`src/rtl/tone_sequencer.sv`:
```
// Tone sequencer: walks a small table of (phase step, duration, last) entries
// and drives phase_step / wave_en of the wave generator. Each played entry is
// followed by a silent gap; the walk can loop and can be aborted at any time.
module tone_sequencer #(
    parameter int DEPTH     = 16,
    parameter int STEP_W    = 16,
    parameter int DUR_W     = 16,
    parameter int TICK_DIV  = 100000,
    parameter int GAP_TICKS = 10
) (
    input  logic                     CLK100MHZ,
    input  logic                     ck_rst,
    input  logic                     cfg_we,
    input  logic [$clog2(DEPTH)-1:0] cfg_addr,
    input  logic [STEP_W-1:0]        cfg_step,
    input  logic [DUR_W-1:0]         cfg_dur,
    input  logic                     cfg_last,
    input  logic                     start,
    input  logic                     stop,
    input  logic                     loop,
    output logic [STEP_W-1:0]        phase_step,
    output logic                     wave_en,
    output logic                     busy,
    output logic [$clog2(DEPTH)-1:0] cur_idx,
    output logic                     done
);

    localparam int IDX_W   = $clog2(DEPTH);
    localparam int PRESC_W = (TICK_DIV > 1) ? $clog2(TICK_DIV) : 1;
    localparam int GAP_W   = $clog2(GAP_TICKS + 1);
    localparam int CNT_W   = (DUR_W > GAP_W) ? DUR_W : GAP_W;

    localparam logic [PRESC_W-1:0] PRESC_MAX = PRESC_W'(TICK_DIV - 1);
    localparam logic [CNT_W-1:0]   GAP_LAST  = CNT_W'(GAP_TICKS - 1);
    localparam logic [IDX_W-1:0]   IDX_MAX   = IDX_W'(DEPTH - 1);

    typedef enum logic [1:0] {
        ST_IDLE  = 2'd0,
        ST_FETCH = 2'd1,
        ST_PLAY  = 2'd2,
        ST_GAP   = 2'd3
    } state_t;

    state_t state_r, state_n;

    logic [STEP_W-1:0]  tbl_step_r [DEPTH];
    logic [DUR_W-1:0]   tbl_dur_r  [DEPTH];
    logic               tbl_last_r [DEPTH];

    logic [IDX_W-1:0]   idx_r,   idx_n;
    logic [STEP_W-1:0]  step_r,  step_n;
    logic               wen_r,   wen_n;
    logic               done_r,  done_n;
    logic               busy_r,  busy_n;
    logic [PRESC_W-1:0] presc_r, presc_n;
    logic [CNT_W-1:0]   tick_r,  tick_n;
    logic [CNT_W-1:0]   dur_r,   dur_n;
    logic               last_r,  last_n;

    logic [STEP_W-1:0]  rd_step_s;
    logic [DUR_W-1:0]   rd_dur_s;
    logic               rd_last_s;
    logic               tick_end_s;
    logic               play_end_s;
    logic               gap_end_s;
    logic               wrap_s;
    logic               fin_s;
    logic [PRESC_W-1:0] presc_inc_s;
    logic [CNT_W-1:0]   tick_inc_s;

    // Table write port; contents survive reset and writes are allowed while busy.
    always_ff @(posedge CLK100MHZ) begin
        if (cfg_we) begin
            tbl_step_r[cfg_addr] <= cfg_step;
            tbl_dur_r[cfg_addr]  <= cfg_dur;
            tbl_last_r[cfg_addr] <= cfg_last;
        end
    end

    // The read is sampled at the FETCH edge, so a same-edge write is seen next time.
    assign rd_step_s   = tbl_step_r[idx_r];
    assign rd_dur_s    = tbl_dur_r[idx_r];
    assign rd_last_s   = tbl_last_r[idx_r];

    assign tick_end_s  = (presc_r == PRESC_MAX);
    assign play_end_s  = tick_end_s && (tick_r == (dur_r - CNT_W'(1)));
    assign gap_end_s   = tick_end_s && (tick_r == GAP_LAST);
    assign wrap_s      = (idx_r == IDX_MAX);
    assign fin_s       = ((state_r == ST_FETCH) ? rd_last_s : last_r) || wrap_s;
    assign presc_inc_s = tick_end_s ? '0 : (presc_r + PRESC_W'(1));
    assign tick_inc_s  = tick_end_s ? (tick_r + CNT_W'(1)) : tick_r;

    // State register.
    always_ff @(posedge CLK100MHZ) begin
        if (!ck_rst) begin
            state_r <= ST_IDLE;
        end else begin
            state_r <= state_n;
        end
    end

    // Next-state logic; stop overrides everything, including a start.
    always_comb begin
        state_n = state_r;
        if (stop) begin
            state_n = ST_IDLE;
        end else begin
            case (state_r)
                ST_IDLE: begin
                    if (start) state_n = ST_FETCH;
                    else       state_n = ST_IDLE;
                end
                ST_FETCH: begin
                    if (rd_dur_s != '0)     state_n = ST_PLAY;
                    else if (fin_s && !loop) state_n = ST_IDLE;
                    else                     state_n = ST_FETCH;
                end
                ST_PLAY: begin
                    if (play_end_s) state_n = ST_GAP;
                    else            state_n = ST_PLAY;
                end
                ST_GAP: begin
                    if (!gap_end_s)          state_n = ST_GAP;
                    else if (fin_s && !loop) state_n = ST_IDLE;
                    else                     state_n = ST_FETCH;
                end
                default: state_n = ST_IDLE;
            endcase
        end
    end

    // Output and datapath next values: index walk, tone outputs, tick counting.
    always_comb begin
        idx_n   = idx_r;
        step_n  = step_r;
        wen_n   = wen_r;
        done_n  = 1'b0;
        presc_n = presc_r;
        tick_n  = tick_r;
        dur_n   = dur_r;
        last_n  = last_r;
        if (stop) begin
            idx_n   = '0;
            step_n  = '0;
            wen_n   = 1'b0;
            presc_n = '0;
            tick_n  = '0;
        end else begin
            case (state_r)
                ST_IDLE: begin
                    if (start) begin
                        idx_n   = '0;
                        presc_n = '0;
                        tick_n  = '0;
                    end else begin
                        idx_n   = idx_r;
                    end
                end
                ST_FETCH: begin
                    if (rd_dur_s != '0) begin
                        step_n  = rd_step_s;
                        wen_n   = (rd_step_s != '0);
                        dur_n   = CNT_W'(rd_dur_s);
                        last_n  = rd_last_s;
                        presc_n = '0;
                        tick_n  = '0;
                    end else if (fin_s) begin
                        if (loop) idx_n  = '0;
                        else      done_n = 1'b1;
                    end else begin
                        idx_n = idx_r + IDX_W'(1);
                    end
                end
                ST_PLAY: begin
                    if (play_end_s) begin
                        step_n  = '0;
                        wen_n   = 1'b0;
                        presc_n = '0;
                        tick_n  = '0;
                    end else begin
                        presc_n = presc_inc_s;
                        tick_n  = tick_inc_s;
                    end
                end
                ST_GAP: begin
                    if (!gap_end_s) begin
                        presc_n = presc_inc_s;
                        tick_n  = tick_inc_s;
                    end else if (fin_s) begin
                        presc_n = '0;
                        tick_n  = '0;
                        if (loop) idx_n  = '0;
                        else      done_n = 1'b1;
                    end else begin
                        presc_n = '0;
                        tick_n  = '0;
                        idx_n   = idx_r + IDX_W'(1);
                    end
                end
                default: begin
                    idx_n   = '0;
                    step_n  = '0;
                    wen_n   = 1'b0;
                    presc_n = '0;
                    tick_n  = '0;
                end
            endcase
        end
        busy_n = (state_n != ST_IDLE);
    end

    // Datapath and output registers.
    always_ff @(posedge CLK100MHZ) begin
        if (!ck_rst) begin
            idx_r   <= '0;
            step_r  <= '0;
            wen_r   <= 1'b0;
            done_r  <= 1'b0;
            busy_r  <= 1'b0;
            presc_r <= '0;
            tick_r  <= '0;
            dur_r   <= '0;
            last_r  <= 1'b0;
        end else begin
            idx_r   <= idx_n;
            step_r  <= step_n;
            wen_r   <= wen_n;
            done_r  <= done_n;
            busy_r  <= busy_n;
            presc_r <= presc_n;
            tick_r  <= tick_n;
            dur_r   <= dur_n;
            last_r  <= last_n;
        end
    end

    assign phase_step = step_r;
    assign wave_en    = wen_r;
    assign busy       = busy_r;
    assign cur_idx    = idx_r;
    assign done       = done_r;

endmodule

```
`config.mk`:
```
export PLATFORM = asap7
export DESIGN_NAME = tone_sequencer
export DESIGN_NICKNAME = d
export VERILOG_FILES = /design/src/rtl/tone_sequencer.sv
export SDC_FILE = /design/constraint.sdc
export NUM_CORES = 1
export LEC_CHECK = 0
export BUFFER_PORTS_ARGS = -buffer_cell BUFx2_ASAP7_75t_R
export CORE_MARGIN = 1.5
export CORE_UTILIZATION = 58
export CORNER = TC
export CTS_BUF_LIST = BUFx8_ASAP7_75t_R
export DETAILED_ROUTE_END_ITERATION = 16
export GPL_TIMING_DRIVEN = 0
export PLACE_DENSITY_LB_ADDON = 0.2
export SYNTH_ARGS = -nofsm -noshare
export SYNTH_HDL_FRONTEND = slang
export SYNTH_SLANG_ARGS = --single-unit
export TNS_END_PERCENT = 1
```
`constraint.sdc`:
```
# times in ps, capacitances in fF
create_clock -name CLK100MHZ -period 430 [get_ports CLK100MHZ]
set_input_delay 86 -clock CLK100MHZ [delete_from_list [all_inputs] [get_ports CLK100MHZ]]
set_output_delay 86 -clock CLK100MHZ [all_outputs]
set_load 2 [all_outputs]
```
* After elaboration in Yosys (flattened, before gate mapping) *
Memories as Yosys holds them, arrays and structs flattened. A register that Yosys moved wholly into a read port is not among the register bits.
Cells that the tools add are included.

storage, ports and cells
  logic and storage cells = 92
  output and inout port bits = 23
  bits in writable memories = 528
  memories = 3
  input port bits = 43
  register bits = 75

memories
  name        depth  width  rd ports  clocked after Yosys merged registers in  write ports  RTL line  text
  tbl_dur_r   16     16     1         1                                        1            47        logic [DUR_W-1:0] tbl_dur_r [DEPTH];
  tbl_step_r  16     16     1         1                                        1            46        logic [STEP_W-1:0] tbl_step_r [DEPTH];
  tbl_last_r  16     1      1         1                                        1            48        logic tbl_last_r [DEPTH];

operators by class
  reductions and logical operators = 16
  $add $sub $neg = 4
  equality and inequality tests = 12
  bitwise operators = 2
  multiplexer cells = 45

operators with widths
  kind                     count
  $mux W16                 7
  $mux W17                 5
  $pmux W17 S4             1
  $pmux W16 S4             1
  $mux W4                  11
  $pmux W16 S2             1
  $reduce_bool A16 Y1      2
  $add A17 B1 Y17 const B  1
  $eq A17 B17 Y1 const B   1
  $add A16 B1 Y16 const B  1
  $eq A16 B16 Y1           1
  $eq A16 B4 Y1 const B    1
  $sub A16 B1 Y16 const B  1
  $mux W1                  12
  $pmux W4 S3              1
  $ne A2 B2 Y1 const B     4
  $pmux W2 S4              1
  $mux W2                  3
  $reduce_and A3 Y1        2
  $add A4 B1 Y4 const B    1
  $eq A2 B2 Y1 const B     2
  $eq A4 B4 Y1 const B     1
  $pmux W1 S2              2
  $reduce_and A4 Y1        1
  11 further kinds         15

* Depth between registers and ports, before layout *
  depth in word-level cells = 9
  gate-level depth with buffers = 14
  gate-level depth less buffers = 10

* Worst setup path after synthesis *
No wires, ideal clock.

  path type = register to register
  start = register (tool-made name)
  end = register (tool-made name)
  slack = -23.6 ps
  library setup time = 20.2 ps
  cell stages (with the launch flop) = 15
  period minus slack after synthesis = 453.6 ps
  buffers on the path = 4
  required time = 409.8 ps
  arrival = 433.4 ps
  path through = DFFHQNx1 -> INVx2 -> BUFx3 -> BUFx3 -> OA211x2 -> OA33x2 -> NAND2x1 -> AND5x1 -> NAND3x1 -> OA211x2 -> BUFx3 -> BUFx4f -> NOR3x1 -> AND3x1 -> OA21x2

==> impl_metrics.tcl <==
set metrics [dict create \
    run_status "complete, but fails checks" \
    failed_checks "setup timing" \
    synth_area_um2 416 \
    clk_pin_slew_ps 15 \
    path_class "flip-flop to flip-flop" \
    postRouteAntennaNets 0 \
    slowest_cell_on_crit_path "DFFHQNx2" \
    fin_crit_sh_pct 111 \
    cts_sinks 607 \
    hold_buffers 0 \
    final.setup_skew_ps 7.87 \
    wl_um 11800 \
    floorplan.initialDensity_pct 58.8 \
    yosysTopAreaCellShare_pct 42.6 \
    cts_htree_levels 3 \
    p_leak_nw 392 \
    tightest_slew_ps 99.1 \
    min_from "cfg_dur[10]" \
    wl_m2_um 3750 \
    routed_wire_length_per_instance_um 3.14 \
    postSynthAreaPerCell_um2 0.126 \
    slew_viol_final 0 \
    max-clock-path-buffers 3 \
    boundaryPins 66 \
    die_width_um 29.8 \
    wire_length_of_the_first_global_routing_pass_um 16800 \
    tritoncts.num_buffers 74 \
    fin_nets 3512 \
    grt.total_usage_pct 15.4 \
    crit_chain "BUFx6f > BUFx12f > BUFx3 > AND2x2 > AO21x1 > AO22x1 > NOR2x1 > AOI221x1 > NAND3x1 > OA211x2 > BUFx6f > AND2x6 > BUFx6f > NAND2x1 > OA211x2" \
    diodes 0 \
    gpl.final_weighted_congestion 0.644 \
    std_cell_rows 98 \
    numPortBuffers 64 \
    mappedNetlistNets 3352 \
    commonest_cells_after_routing_fill_and_taps_aside "AO21x1, DFFHQNx1, NOR2x1" \
    netlist-cell-type-count 41 \
    post-route-worst-setup-slack_ps -46.7 \
    synth_seq_cells 607 \
    grt.m2_usage_pct 34.6 \
    power_density_mw_per_mm2 11200 \
    critical_path_arrival_ps 560 \
    grt_util_m3_pct 30.9 \
    detail_route.vias_per_cell 8.42 \
    clkLatencyLatePin_ps 94 \
    grt-ovfl-total 0 \
    tritoncts "done" \
    busiest_layer "M2" \
    fin_crit_ps 477 \
    grtUsagem4_pct 6.45 \
    required_ps 514 \
    dr.pass1.iters 4 \
    detail_route.drc_violations 0 \
    initialDrtViolationCount 817 \
    max_clock_freq_mhz 2100 \
    die_height_um 29.8 \
    dominant_cell_type_by_area_after_synthesis "DFFHQNx1" \
    worst_path_largest_cell_delay_ps 59 \
    detailedPlacementHpwl_um 8170 \
    timing.critical_path.to_type "flip-flop" \
    finalSetupTns_ps -2919 \
    power.ir.vdd_worst_uv 4360 \
    timing.hold.worst.class "primary input to flip-flop" \
    crit_top_cell "BUFx6f" \
    core-area_um2 707 \
    vias 31689 \
    end_of_flow_core_utilization_pct 64.0 \
    timing.critical_path.buf_inv 5 \
    synthesis_warnings 1 \
    first_global_vias 27977 \
    netlist_top_cells_area "DFFHQNx1, AO21x1, NOR2x1, OA211x2, NAND2x1" \
    share_of_layout_cells_above_drive_strength_1_pct 25.7 \
    timing.critical_path.fanout_max 10 \
    cp-start-kind "flip-flop" \
    synth_cells 3309 \
    grt_setup_unrepaired "yes" \
    hold_violations 0 \
    ff2ff_setup_slack_ps -47 \
    syn2layout_area_growth_pct 8.88 \
    fp.dieArea_um2 887 \
    detailroute.wirelength.m3_um 5590 \
    relSlewSlack_pct 69.0 \
    synth_seq_area_share_pct 42.6 \
    worst_path_dominant_cell_family "compound AO/OA/AOI/OAI gates" \
    setup-violations-final 79 \
    max_cap_violations 0 \
    layout_commonest_cell "AO21x1" \
    clk_root_buffer_cell "BUFx8" \
    filler_cells 3596 \
    largest_net_degree_at_the_start_of_global_routing 12 \
    wl_m4_um 2090 \
]
layer usage:
metal / up-vias / share of wire (%)
M7: - / 0.076
M4: 339 / 18
M5: 27 / 2.9
M1: 11393 / -
M2: 17066 / 32
M3: 2858 / 47
M6: 6 / 0.28
layout make-up:
type / count / area [um^2] / area share (%)
clock inverters: 37 / 2.03 / 0.447
repair buffers: 81 / 6.30 / 1.39
inverters: 246 / 10.8 / 2.39
multi-input cells: 2184 / 209 / 46.2
well taps: 246 / 7.17 / 1.58
clock buffers: 89 / 15.6 / 3.44
plain buffers: 275 / 24.6 / 5.42
flip-flops and latches: 607 / 177 / 39.1
worst paths after layout:
path | to | cells past startpoint
worst max-delay path | dur_r[12] | 15
worst min-delay path | tbl_dur_r[0][10] | 2
worst max register to register | dur_r[12] | 15
worst min register to register | phase_step[13] | 2
timing repair:
item | in CTS | in global routing
setup buffers | 11 | 2
resized for setup | 127 | 13
pin swaps | 20 | 24
setup endpoints to repair | 79 | 79
gates cloned | 6 | 1
report_power, final:
group | switching [mW] | internal [mW] | leakage [nW] | total (mW)
logic | 0.472 | 0.707 | 231 | 1.18
clock network | 0.614 | 0.718 | 22.9 | 1.33
registers | 0.285 | 2.28 | 139 | 2.56
total | 1.37 | 3.70 | 392 | 5.07
through the flow:
step                instance area [um^2]  power (mW)  instances  setup slack, ps  hold slack (ps)
finish                               453        5.07       3765            -46.7             24.7
floorplan                            417        3.60       3309            -3.92             63.5
global route                         453        5.19       3765            -55.3             18.9
global placement                     429        3.72       3619            -94.5             65.8
CTS                                  452        5.04       3762            -35.3             19.2
detailed placement                   429        3.75       3619            -95.7             66.1
kinds of logic (layout without fill, tap and decap cells):
kind of cell / count (synthesis) / after routing / share of synthesized area, %
DFF: 607 / 607 / 42.6
xor gates and xnor gates: 28 / 28 / 1.08
AOI/OAI and AO/OA: 1010 / 1011 / 24.1
and+or+nand+nor: 1143 / 1145 / 24.7
buffers and inverters: 521 / 728 / 7.52
cells in the mapped netlist, drive strengths merged:
cell type	number
AND2	88
OA211	216
AOI221	2
OR2	25
XNOR2	25
AOI22	1
OR3	97
AND4	21
NOR3	7
AOI21	23
OA31	1
BUF	275
OR5	13
NAND2	257
AO33	4
OA33	16
AO22	28
NOR2	560
OA22	1
INV	246
OA21	38
OR4	14
DFFHQN	607
NAND3	11
OAI21	41
AO21	633
AO32	1
XOR2	3
AOI211	3
AND5	8
AND3	42
OAI22	2
sequential cells by signal, summed over array words and instances (netlist names), 4 cells and up, named ones only:
signal	flops
phase_step	16
presc_r	17
tick_r	16
cur_idx	4
tbl_dur_r	256
tbl_step_r	256
tbl_last_r	16
dur_r	16
Note: power is estimated with default switching activity, not from simulation.
